$ cat src/rtl/sram_access_ctrl.sv
// sram_access_ctrl: initiator-side controller for the unit SRAM macro wrapper.
// Accepts single writes and read bursts on a valid/ready command port, drives
// registered SRAM pins, and returns read data READ_LATENCY cycles after each
// beat as a strobe-only response stream.
// Optional build macro SRAM_ACC_PERF_CNT_EN adds saturating beat counters
// (perf_rd_beats, perf_wr_beats) with a synchronous clear input (perf_clr).
module sram_access_ctrl #(
  parameter int READ_LATENCY   = 4,
  parameter int MAX_BURST_LOG2 = 4
) (
  input  logic                      sram_clk,
  input  logic                      rst_n,
`ifdef SRAM_ACC_PERF_CNT_EN
  input  logic                      perf_clr,
  output logic [15:0]               perf_rd_beats,
  output logic [15:0]               perf_wr_beats,
`endif
  input  logic                      cmd_valid,
  output logic                      cmd_ready,
  input  logic                      cmd_write,
  input  logic [11:0]               cmd_addr,
  input  logic [1:0]                cmd_conf,
  input  logic [MAX_BURST_LOG2-1:0] cmd_len,
  input  logic [31:0]               cmd_wdata,
  output logic                      rsp_valid,
  output logic [31:0]               rsp_data,
  output logic                      rsp_last,
  output logic                      busy,
  output logic                      sram_csb,
  output logic                      sram_web,
  output logic [11:0]               sram_addr,
  output logic [1:0]                sram_conf,
  output logic [31:0]               sram_din,
  input  logic [31:0]               sram_dout
);

  typedef enum logic [1:0] {IDLE, WRITE, READ, DRAIN} state_e;

  state_e                    state_q, state_d;
  logic                      cmd_ready_q, cmd_ready_d;
  logic [MAX_BURST_LOG2-1:0] beats_left_q, beats_left_d;
  logic                      csb_q, csb_d;
  logic                      web_q, web_d;
  logic [11:0]               addr_q, addr_d;
  logic [1:0]                conf_q, conf_d;
  logic [31:0]               din_q, din_d;
  logic                      pin_last_q, pin_last_d;
  logic [READ_LATENCY-1:0]   pipe_vld_q, pipe_vld_d;
  logic [READ_LATENCY-1:0]   pipe_last_q, pipe_last_d;
  logic                      rsp_valid_q, rsp_valid_d;
  logic                      rsp_last_q, rsp_last_d;
  logic [31:0]               rsp_data_q, rsp_data_d;
  logic                      handshake;
  logic                      rd_beat_on_pins;

  assign handshake       = cmd_valid & cmd_ready_q;
  assign rd_beat_on_pins = ~csb_q & web_q;

  // Next-state and next-pin computation; pins carry the beat for the coming cycle.
  always_comb begin
    // NOTE: every variable written here gets a default first, so no latch is inferred.
    state_d      = state_q;
    beats_left_d = beats_left_q;
    csb_d        = 1'b1;
    web_d        = 1'b1;
    addr_d       = addr_q;
    conf_d       = conf_q;
    din_d        = din_q;
    pin_last_d   = 1'b0;
    unique case (state_q)
      IDLE: begin
        if (handshake) begin
          addr_d = cmd_addr;
          conf_d = (cmd_conf == 2'b11) ? 2'b00 : cmd_conf;  // reserved width runs as 32b
          din_d  = cmd_wdata;
          csb_d  = 1'b0;
          if (cmd_write) begin
            web_d   = 1'b0;
            state_d = WRITE;
          end else begin
            beats_left_d = cmd_len;
            pin_last_d   = (cmd_len == '0);
            state_d      = READ;
          end
        end
      end
      WRITE: state_d = IDLE;
      READ: begin
        if (beats_left_q == '0) begin
          state_d = DRAIN;
        end else begin
          csb_d        = 1'b0;
          addr_d       = {addr_q[11:10], addr_q[9:0] + 10'd1};  // word address wraps inside the lane
          beats_left_d = beats_left_q - MAX_BURST_LOG2'(1);
          pin_last_d   = (beats_left_q == MAX_BURST_LOG2'(1));
        end
      end
      DRAIN: if (pipe_vld_q == '0) state_d = IDLE;
      default: state_d = IDLE;
    endcase
    cmd_ready_d = (state_d == IDLE);
  end

  // Control state and registered SRAM pins.
  always_ff @(posedge sram_clk) begin
    // NOTE: sequential state uses non-blocking assignments so every flop samples pre-edge values.
    if (!rst_n) begin
      state_q      <= IDLE;
      cmd_ready_q  <= 1'b0;
      beats_left_q <= '0;
      csb_q        <= 1'b1;
      web_q        <= 1'b1;
      addr_q       <= '0;
      conf_q       <= '0;
      din_q        <= '0;
      pin_last_q   <= 1'b0;
    end else begin
      state_q      <= state_d;
      cmd_ready_q  <= cmd_ready_d;
      beats_left_q <= beats_left_d;
      csb_q        <= csb_d;
      web_q        <= web_d;
      addr_q       <= addr_d;
      conf_q       <= conf_d;
      din_q        <= din_d;
      pin_last_q   <= pin_last_d;
    end
  end

  // Latency tracking: a token follows each read beat and marks when its data lands.
  always_comb begin
    pipe_vld_d  = {pipe_vld_q[READ_LATENCY-2:0], rd_beat_on_pins};
    pipe_last_d = {pipe_last_q[READ_LATENCY-2:0], rd_beat_on_pins & pin_last_q};
    rsp_valid_d = pipe_vld_q[READ_LATENCY-1];
    rsp_last_d  = pipe_vld_q[READ_LATENCY-1] & pipe_last_q[READ_LATENCY-1];
    rsp_data_d  = pipe_vld_q[READ_LATENCY-1] ? sram_dout : rsp_data_q;
  end

  // Token pipe and response registers.
  always_ff @(posedge sram_clk) begin
    if (!rst_n) begin
      // NOTE: the token pipe is reset like any control flop; a reset mid-burst must flush it.
      pipe_vld_q  <= '0;
      pipe_last_q <= '0;
      rsp_valid_q <= 1'b0;
      rsp_last_q  <= 1'b0;
      rsp_data_q  <= '0;
    end else begin
      pipe_vld_q  <= pipe_vld_d;
      pipe_last_q <= pipe_last_d;
      rsp_valid_q <= rsp_valid_d;
      rsp_last_q  <= rsp_last_d;
      rsp_data_q  <= rsp_data_d;
    end
  end

`ifdef SRAM_ACC_PERF_CNT_EN
  logic [15:0] perf_rd_q, perf_rd_d;
  logic [15:0] perf_wr_q, perf_wr_d;

  // Saturating beat counters; a clear request overrides a coincident beat.
  always_comb begin
    perf_rd_d = perf_rd_q;
    perf_wr_d = perf_wr_q;
    if (perf_clr) begin
      perf_rd_d = '0;
      perf_wr_d = '0;
    end else begin
      if (!csb_d && web_d && perf_rd_q != 16'hFFFF)  perf_rd_d = perf_rd_q + 16'd1;
      if (!csb_d && !web_d && perf_wr_q != 16'hFFFF) perf_wr_d = perf_wr_q + 16'd1;
    end
  end

  // Counter registers.
  always_ff @(posedge sram_clk) begin
    if (!rst_n) begin
      perf_rd_q <= '0;
      perf_wr_q <= '0;
    end else begin
      perf_rd_q <= perf_rd_d;
      perf_wr_q <= perf_wr_d;
    end
  end

  assign perf_rd_beats = perf_rd_q;
  assign perf_wr_beats = perf_wr_q;
`endif

  assign cmd_ready = cmd_ready_q;
  assign busy      = (state_q != IDLE);
  assign sram_csb  = csb_q;
  assign sram_web  = web_q;
  assign sram_addr = addr_q;
  assign sram_conf = conf_q;
  assign sram_din  = din_q;
  assign rsp_valid = rsp_valid_q;
  assign rsp_last  = rsp_last_q;
  assign rsp_data  = rsp_data_q;

endmodule
$ cat config.mk
export PLATFORM = ihp-sg13g2
export DESIGN_NAME = sram_access_ctrl
export DESIGN_NICKNAME = d
export VERILOG_FILES = /design/src/rtl/sram_access_ctrl.sv
export SDC_FILE = /design/constraint.sdc
export NUM_CORES = 1
export LEC_CHECK = 0
export BUFFER_PORTS_ARGS = -buffer_cell sg13g2_buf_2
export CORE_MARGIN = 20
export CORE_UTILIZATION = 55
export DETAILED_ROUTE_END_ITERATION = 8
export MAX_ROUTING_LAYER = Metal4
export PLACE_DENSITY = 0.88
export SYNTH_ARGS = -nofsm -noshare
export SYNTH_HDL_FRONTEND = slang
export SYNTH_SLANG_ARGS = --single-unit
$ cat constraint.sdc
create_clock -name sram_clk -period 2.79 [get_ports sram_clk]
set_clock_uncertainty 0.1 [all_clocks]
set_input_delay 0.279 -clock sram_clk [delete_from_list [all_inputs] [get_ports sram_clk]]
set_output_delay 0.279 -clock sram_clk [all_outputs]
set_load 0.02 [all_outputs]
==> results of run 1 <==
critical path, delay by kind of cell:
kind	cells	cell delay [ns]
compound gates	3	0.72
simple gates	1	0.11
buf+inv	2	0.46
cell families (layout without fill, tap and decap cells):
group / Yosys count / after routing / share of synthesized area, %
other: 1 / 98 / 0.0903
AO/OA/AOI/OAI: 116 / 116 / 13.9
flip-flops: 98 / 98 / 59.7
AND/OR/NAND/NOR: 202 / 202 / 20.8
buffers and inverters: 39 / 257 / 5.05
multiplexers: 2 / 2 / 0.451
cell usage after synthesis, drive strengths merged:
master  number
nor2        21
a21o         5
nand4        1
nor4         4
a221oi       5
and2        12
nand2      107
mux2         2
dfrbpq      98
buf         32
a21oi       76
or2          2
nand2b      33
a22oi       12
and3         4
tiehi        1
nand3b       2
inv          7
o21ai       18
and4         3
nor2b        2
nor3         7
nand3        4
area by class of cell:
| cell class | count | area (um2) | area share [%] |
|---|---|---|---|
| repair buffers | 219 | 1980 | 18.3 |
| clock inverters | 14 | 76.2 | 0.704 |
| flip-flops and latches | 98 | 4800 | 44.4 |
| multi-input cells | 320 | 2830 | 26.1 |
| inverters | 7 | 38.1 | 0.352 |
| tie cells | 98 | 711 | 6.57 |
| clock buffers | 17 | 392 | 3.62 |
placed cells by master (no fill, tap or decap), types with 6 or more instances in the layout:
cell and count:
sg13g2_a22oi_1 12, sg13g2_buf_1 41, sg13g2_nand2_1 106, sg13g2_buf_2 169
sg13g2_dfrbpq_1 98, sg13g2_tiehi 98, sg13g2_buf_8 16, sg13g2_dlygate4sd3_1 9
sg13g2_o21ai_1 18, sg13g2_nand2b_1 33, sg13g2_a21oi_1 76, sg13g2_and2_1 12
sg13g2_inv_1 21, sg13g2_nor2_1 20, sg13g2_nor3_1 6
power groups by stage:
stage	clock network (uW)	logic, uW	registers [uW]
after floorplan	0	118	2020
after global placement	0	223	2000
after detailed placement	0	230	2000
after CTS	817	232	1980
after global routing	866	267	1980
final	803	241	1980
per-stage QoR:
stage	util (%)	hold slack [ns]
2_1_floorplan	-	0.144
3_3_place_gp	72.3	0.149
3_5_place_dp	72.3	0.150
4_1_cts	75.9	0.000449
5_1_grt	76.7	0.000129
6_report	76.7	0.0125
final timing paths:
check	startpoint	endpoint	slack, ns	cells after the start
worst max-delay path	cmd_write	beats_left_q[0]	1.31	6
worst min-delay path	cmd_wdata[28]	sram_din[28]	0.01	3
worst min register to register	pipe_last_q[3]	rsp_last	0.16	1
worst max register to register	state_q[1]	sram_din[5]	1.35	7
state kept, by name, indices dropped and copies added, names as in the netlist, 2 cells and up:
name and flops:
state_q 2, beats_left_q 4, sram_conf 2, rsp_data 32, pipe_vld_q 4, sram_din 32, pipe_last_q 4, sram_addr 12
timing repair:
item / CTS / global route
setup buffers: 0 / 0
hold endpoints to repair: 2 / 7
endpoints found under the setup margin: 0 / 0
resized for setup: 0 / 0
hold buffers: 2 / 7
metal layers:
| metal | global-route usage [%] | wire (um) | share of wire [%] | vias to the layer above |
|---|---|---|---|---|
| Metal1 | - | - | - | 2141 |
| Metal2 | 24.3 | 9740 | 54 | 1757 |
| Metal3 | 14.2 | 7790 | 43 | 99 |
| Metal4 | 0.193 | 647 | 3.6 | 0 |
| Metal5 | - | 0 | 0 | - |
==> results by stage, run 1 <==
Power and ir drop:
- The clock network is responsible for a little over a quarter of the overall power.
- Internal power comes to about 2500 uW.
- Per report_power, the combinational group accounts for roughly 8.0% of the total.
- In this run switching power makes up between 10% and 20% of total power.
- The switching component of the power is 520 uW.
- The maximum VDD drop is 5.54 mV.
- Summed over all cells, the static leakage comes to 0.274 uW.
- Registers are responsible for approximately two thirds of the overall power.
- For this design the ratio of total power to cell area is 280 nW/um2.
- Summing internal, switching and leakage power gives roughly 3000 uW.

Global route:
- The initial antenna violation count is 0.
- The pin count of the biggest net entering global routing is 17.
- The all-layer global routing usage is 13.0%.
- Global routing finished with a remaining overflow of 0.
- The wire length of the first global-routing pass is 27.8 mm.
- The number of global-route vias before repair is about 4100.

Layout:
- The number of antenna diodes in the final layout is 0.
- The final instance area is 10800 um2.
- The share of final-layout standard cells stronger than drive strength 1 is 24.8%.
- After filler insertion, the fill cell instance count of the layout stands at 600.
- The finished layout holds 773 standard cells, fillers aside.
- The final layout contains about 850 nets.
- Compared with the post-synthesis result, the final layout area differs by 34.6%.

Worst setup path:
- The standard cell with the maximum stage delay on the critical path is sg13g2_a221oi_1.
- The worst setup path is launched from an input pin.
- Data on the critical path is required at its endpoint by 2.87 ns.
- For this run, the slowest stage of the critical path takes 0.42 ns.
- Traced cell by cell, the critical path runs through dlygate4sd3_1 -> buf_2 -> nand3b_1 -> a221oi_1 -> o21ai_1 -> a221oi_1.
- The critical path in this run is classified as in2reg.
- STA classifies the critical path endpoint as a register.
- The maximum fanout along the worst path is 7.
- Data on the critical path arrives at its endpoint at 1.56 ns.
- The most numerous cell type found on the critical path is sg13g2_a221oi_1.

Yosys:
- Ranked by total cell area, the synthesized netlist is headed by sg13g2_dfrbpq_1 (60%), sg13g2_nand2_1 (9.6%), sg13g2_a21oi_1 (8.6%), sg13g2_nand2b_1 (3.7%), sg13g2_o21ai_1 (2.0%).
- The post-synthesis instance area is 8040 um2.
- The sequential cell area fraction in the yosys report is 59.7%.
- Counting distinct cell types in the post-synthesis netlist gives 30.
- Counting flops and latches in the post-synthesis netlist gives 98.
- The synthesized instance count is 458.
- The biggest area contributor in the post-synthesis netlist is sg13g2_dfrbpq_1.
- Dividing the synthesized area by the synthesized cell count gives ~18 um2.
- The top-area cell type share of the netlist area is between 50% and 60%.
- For this run, the number of Yosys warnings is 1.

Run status:
- The flow ran to the end, but the final reports show violations.
- The checks that failed: fanout limit.

Floorplan:
- For this configuration, the core starts out at a cell density of 57.0%.
- The area of the die is 25900 um2.
- In this run the vertical extent of the chip is 161 um.
- The placeable core area is 14100 um2.
- In this run the core area contains 31 standard-cell rows.
- The tap cell count is 0.
- Pin placement for this block handled 170 I/O pins.
- The die extent in x is 161 um.

Drt:
- The DRC violations left is 0.
- In the routed layout, each cell is associated on average with a via count of roughly 5.2.
- The routed design has between 15 and 20 mm of wire.
- The first-pass iteration count of the detailed router is 4.
- In this run the remaining antenna-violating nets after routing total 0.
- The first routing iteration left 209 violations.
- Dividing the detail-routed wire length by the instance count gives 23.5 um.
- The via count is around 4000.

STA:
- The final worst slack is 1.31 ns.
- The total count of hold-check failures in the final report is 0.
- Setup repair after global routing left no endpoint under its margin.
- For the finished layout, the period the worst path requires is 1.48 ns.
- The final-report max-slew violation count came to 0.
- Timing would allow up to about 680 MHz.
- The final-report setup violation count is 0.
- The max-fanout violation count was 1.
- At the pin with the least slew margin, the transition time is 0.486 ns.
- The ratio of final minimum period to clock period is a little over half.
- The relative slew slack is 80.6%.
- In the final timing run, aggregate negative setup slack is 0 ns.

CTS:
- The post-CTS clock slew at the launch and capture registers of the worst setup and hold paths is 0.04 ns.
- TritonCTS built the clock tree.
- For this design, the sink count on the clock tree is between 90 and 100.
- The worst-case clock buffer depth is 2.
- TritonCTS created 17 clock buffers.
- The maximum level of the CTS H-tree is 4.
- The buffer cell driving the clock tree root is sg13g2_buf_4.
- The source-to-sink clock delay at the later pin of the worst-skew pair is 0.34 ns.

Placed design:
- At the end of routability-driven placement, the weighted congestion stood at 0.743.
- The number of cells after detailed placement is 733.
- The total placed instance area is 10200 um2.
- In this run the tool buffered the top-level ports with 169 buffer cells.
- The post-placement setup slack is 1.32 ns.
- Once detailed placement completed, the half-perimeter wirelength came to around 15 mm.

Hold path:
- The path class of the lowest-slack min-delay path is in2reg.

Run:
- The number of maximum-capacitance constraint violations is 0.
No activity file was read; power rests on OpenSTA's default activity.
==> run 2, diff against run 1 <==
Settings changed: CORE_UTILIZATION 55 to 46, PLACE_DENSITY 0.88 to 0.78.
Clock period 2.79 ns to 1.3 ns, I/O delays scaled along.
==> run 2 against run 1 <==
Effect of this change: the flow still finishes with violations (fanout limit); sequential share of layout area decreased by 5.0 points; via count increased by 11%; first-iteration DRC count increased by 37%; worst hold slack improved by 0.030 ns; combinational power increased to 2.9 times the previous value; critical path depth unchanged; clock-buffer cell count unchanged; non-clock buffer count increased by 87; die area increased by 15%; largest power group unchanged.
==> results by stage, run 2 (synthesis results as in run 1) <==
Run status:
- Outcome: finished with violations (unchanged).
- Violated checks: fanout limit (unchanged).

CTS:
- The clock tree from TritonCTS is built (unchanged).
- The source-to-sink clock delay at the later pin of the worst-skew pair is 0.34 ns (about the same).
- The post-CTS clock slew at the launch and capture registers of the worst setup and hold paths is 0.04 ns (about the same).
- The worst-case clock buffer depth is 2 (unchanged).
- The clock buffer count from CTS is 17 (unchanged).
- The buffer cell driving the clock tree root is sg13g2_buf_4 (unchanged).
- The total clock sinks is 98 (unchanged).
- The maximum level of the CTS H-tree was 4 (unchanged).

STA:
- The final setup TNS is 0 ns (unchanged).
- The ratio of final minimum period to clock period is 92.8%.
- Unrepaired setup endpoints after global routing: false (unchanged).
- The slew of the pin with the lowest slew margin is 0.291 ns (was 0.486 ns).
- The relative slew slack was 88.4% (was 80.6%).
- The final-report max-slew violation count was 0 (unchanged).
- The final-report setup violation count came to 0 (unchanged).
- Based on the critical path, the design can be clocked at up to 828 MHz.
- The total count of hold-check failures in the final report is 0 (unchanged).
- The final worst slack is 0.0930 ns (was 1.31 ns).
- After layout, the minimum clock period comes to 1.21 ns.
- The max-fanout violation count is 1 (unchanged).

Layout:
- The number of nets in the layout is 934 (was 847).
- The most common cell after layout, fill and taps aside is sg13g2_buf_2 (unchanged).
- The share of final-layout standard cells stronger than drive strength 1 came to 24.2% (was 24.8%).
- Top library cells by usage in the layout, fill and taps aside: sg13g2_buf_2 (181), sg13g2_nand2_1 (106), sg13g2_tiehi (98) (was sg13g2_buf_2 (169), sg13g2_nand2_1 (106), sg13g2_dfrbpq_1 (98), sg13g2_tiehi (98), sg13g2_a21oi_1 (76)).
- The filler-free cell count of the finished design is 860 (was 773).
- The antenna diode count is 0 (unchanged).
- The growth of design area from synthesis to finish was 51.6% (was 34.6%).
- The number of fillers in the final layout is 740 (was 600).

Drt:
- The DRC violations left was 0 (unchanged).
- The number of nets with antenna violations after detailed routing is 0 (unchanged).
- The number of vias per cell after detailed routing is 5.18 (was 5.17).
- The detailed-route wire length per cell was 24.6 um (was 23.5 um).
- The final wirelength was 21.2 mm (was 18.2 mm).
- The via count is 4456 (was 3997).
- The first-pass iteration count of the detailed router is 4 (unchanged).
- The initial detailed-routing violation count is 287 (was 209).

Hold path:
- The path class of the lowest-slack min-delay path is in2reg (unchanged).
- The origin of the worst min-delay path is cmd_len[2] (was cmd_wdata[28]).

Worst setup path:
- The type of origin of the critical path is a register (was input pin).
- The maximum fanout along the worst path came to 8 (was 7).
- The sort of element at the end of the critical path is a register (unchanged).
- The class of the most critical setup path was reg2reg (was in2reg).
- The signal arrival time at the worst endpoint is 1.31 ns (was 1.56 ns).
- The launch point of the worst reg-to-reg path is state_q[1] (unchanged).
- The worst path required time is 1.40 ns (was 2.87 ns).
- The source of the critical timing path is state_q[1] (was cmd_write).

Global route:
- The all-layer global routing usage is 13.6% (was 13.0%).
- The wire length of the first global-routing pass is 32.1 mm (was 27.8 mm).
- The total congestion overflow is 0 (unchanged).
- The pin count of the biggest net entering global routing was 17 (unchanged).
- The initial antenna violation count is 0 (unchanged).
- The number of global-route vias before repair came to 4574 (was 4104).

Placed design:
- The final HPWL from detailed placement is 14.6 mm (was 14.8 mm).
- The count of buffers inserted at the top-level ports is 169 (unchanged).
- The post-placement setup slack came to 0.00269 ns (was 1.32 ns).
- The number of cells after detailed placement is 746 (was 733).
- The final estimated routing congestion in global placement is 0.682 (was 0.743).

Power and ir drop:
- The maximum VDD drop is 8.55 mV (was 5.54 mV).
- The leakage dissipation is 0.394 uW (was 0.274 uW).
- The power density relative to cell area is 549 nW/um2 (was 280 nW/um2).

Floorplan:
- The placeable core area is 17000 um2 (was 14100 um2).
- The die extent in x is 172 um (was 161 um).
- The initial core utilization is 47.4% (was 57.0%).
- The number of primary I/O pins was 170 (unchanged).
- The number of cell rows came to 34 (was 31).
- The area of the die is 29700 um2 (was 25900 um2).
- The vertical die dimension was 172 um (was 161 um).
- The tap cell count is 0 (unchanged).

Run:
- The number of maximum-capacitance constraint violations is 0 (unchanged).
## run 2: routing by layer
metal   routed length (um)  track usage, %
Metal3                8060            12.9
Metal4                1170            1.24
Metal2               11900            27.0
Metal5                   0               -
## run 2: worst paths after layout
| kind | to | slack (ns) | cells after the start |
|---|---|---|---|
| max reg2reg | sram_din[19] | 0.09 | 6 |
| min reg2reg | pipe_last_q[0] | 0.16 | 1 |
| min | beats_left_q[2] | 0.04 | 4 |
| max | sram_din[19] | 0.09 | 6 |
## run 2: critical path, cell delays in order (launching register included)
cell             delay [ns]
sg13g2_dfrbpq_2        0.22
sg13g2_or2_2           0.16
sg13g2_nor2_2          0.10
sg13g2_buf_2           0.16
sg13g2_buf_2           0.14
sg13g2_nand2_1         0.07
sg13g2_a21oi_1         0.12
## run 2: layout make-up
type,instances,area (um2),area share [%]
clock buffers,17,392,3.22
clock inverters,14,76.2,0.625
inverters,7,38.1,0.313
multi-input cells,320,2830,23.2
flip-flops and latches,98,4800,39.4
tie cells,98,711,5.84
repair buffers,306,3330,27.4
## run 2: repair_timing
| action | CTS | global route |
|---|---|---|
| hold endpoints to repair | 90 | 0 |
| setup buffers | 0 | 0 |
| setup endpoints to repair | 5 | 15 |
| cloned | 0 | 0 |
| hold buffers | 83 | 0 |
| resized for setup | 1 | 6 |
## run 2: power by group
group / internal (uW) / switching, uW
clock: 963 / 780
sequential: 4200 / 51.6
combinational: 353 / 343
## run 2: per-stage QoR
step                      hold WS, ns  power [uW]  cell area (um2)  util, %
after floorplan                 0.111        4590             8750        -
after global placement          0.148        4800            10300     61.0
after detailed placement        0.148        4810            10300     61.0
after CTS                      0.0285        6720            12200     71.8
after global routing           0.0334        6910            12200     71.8
final                          0.0425        6690            12200     71.8
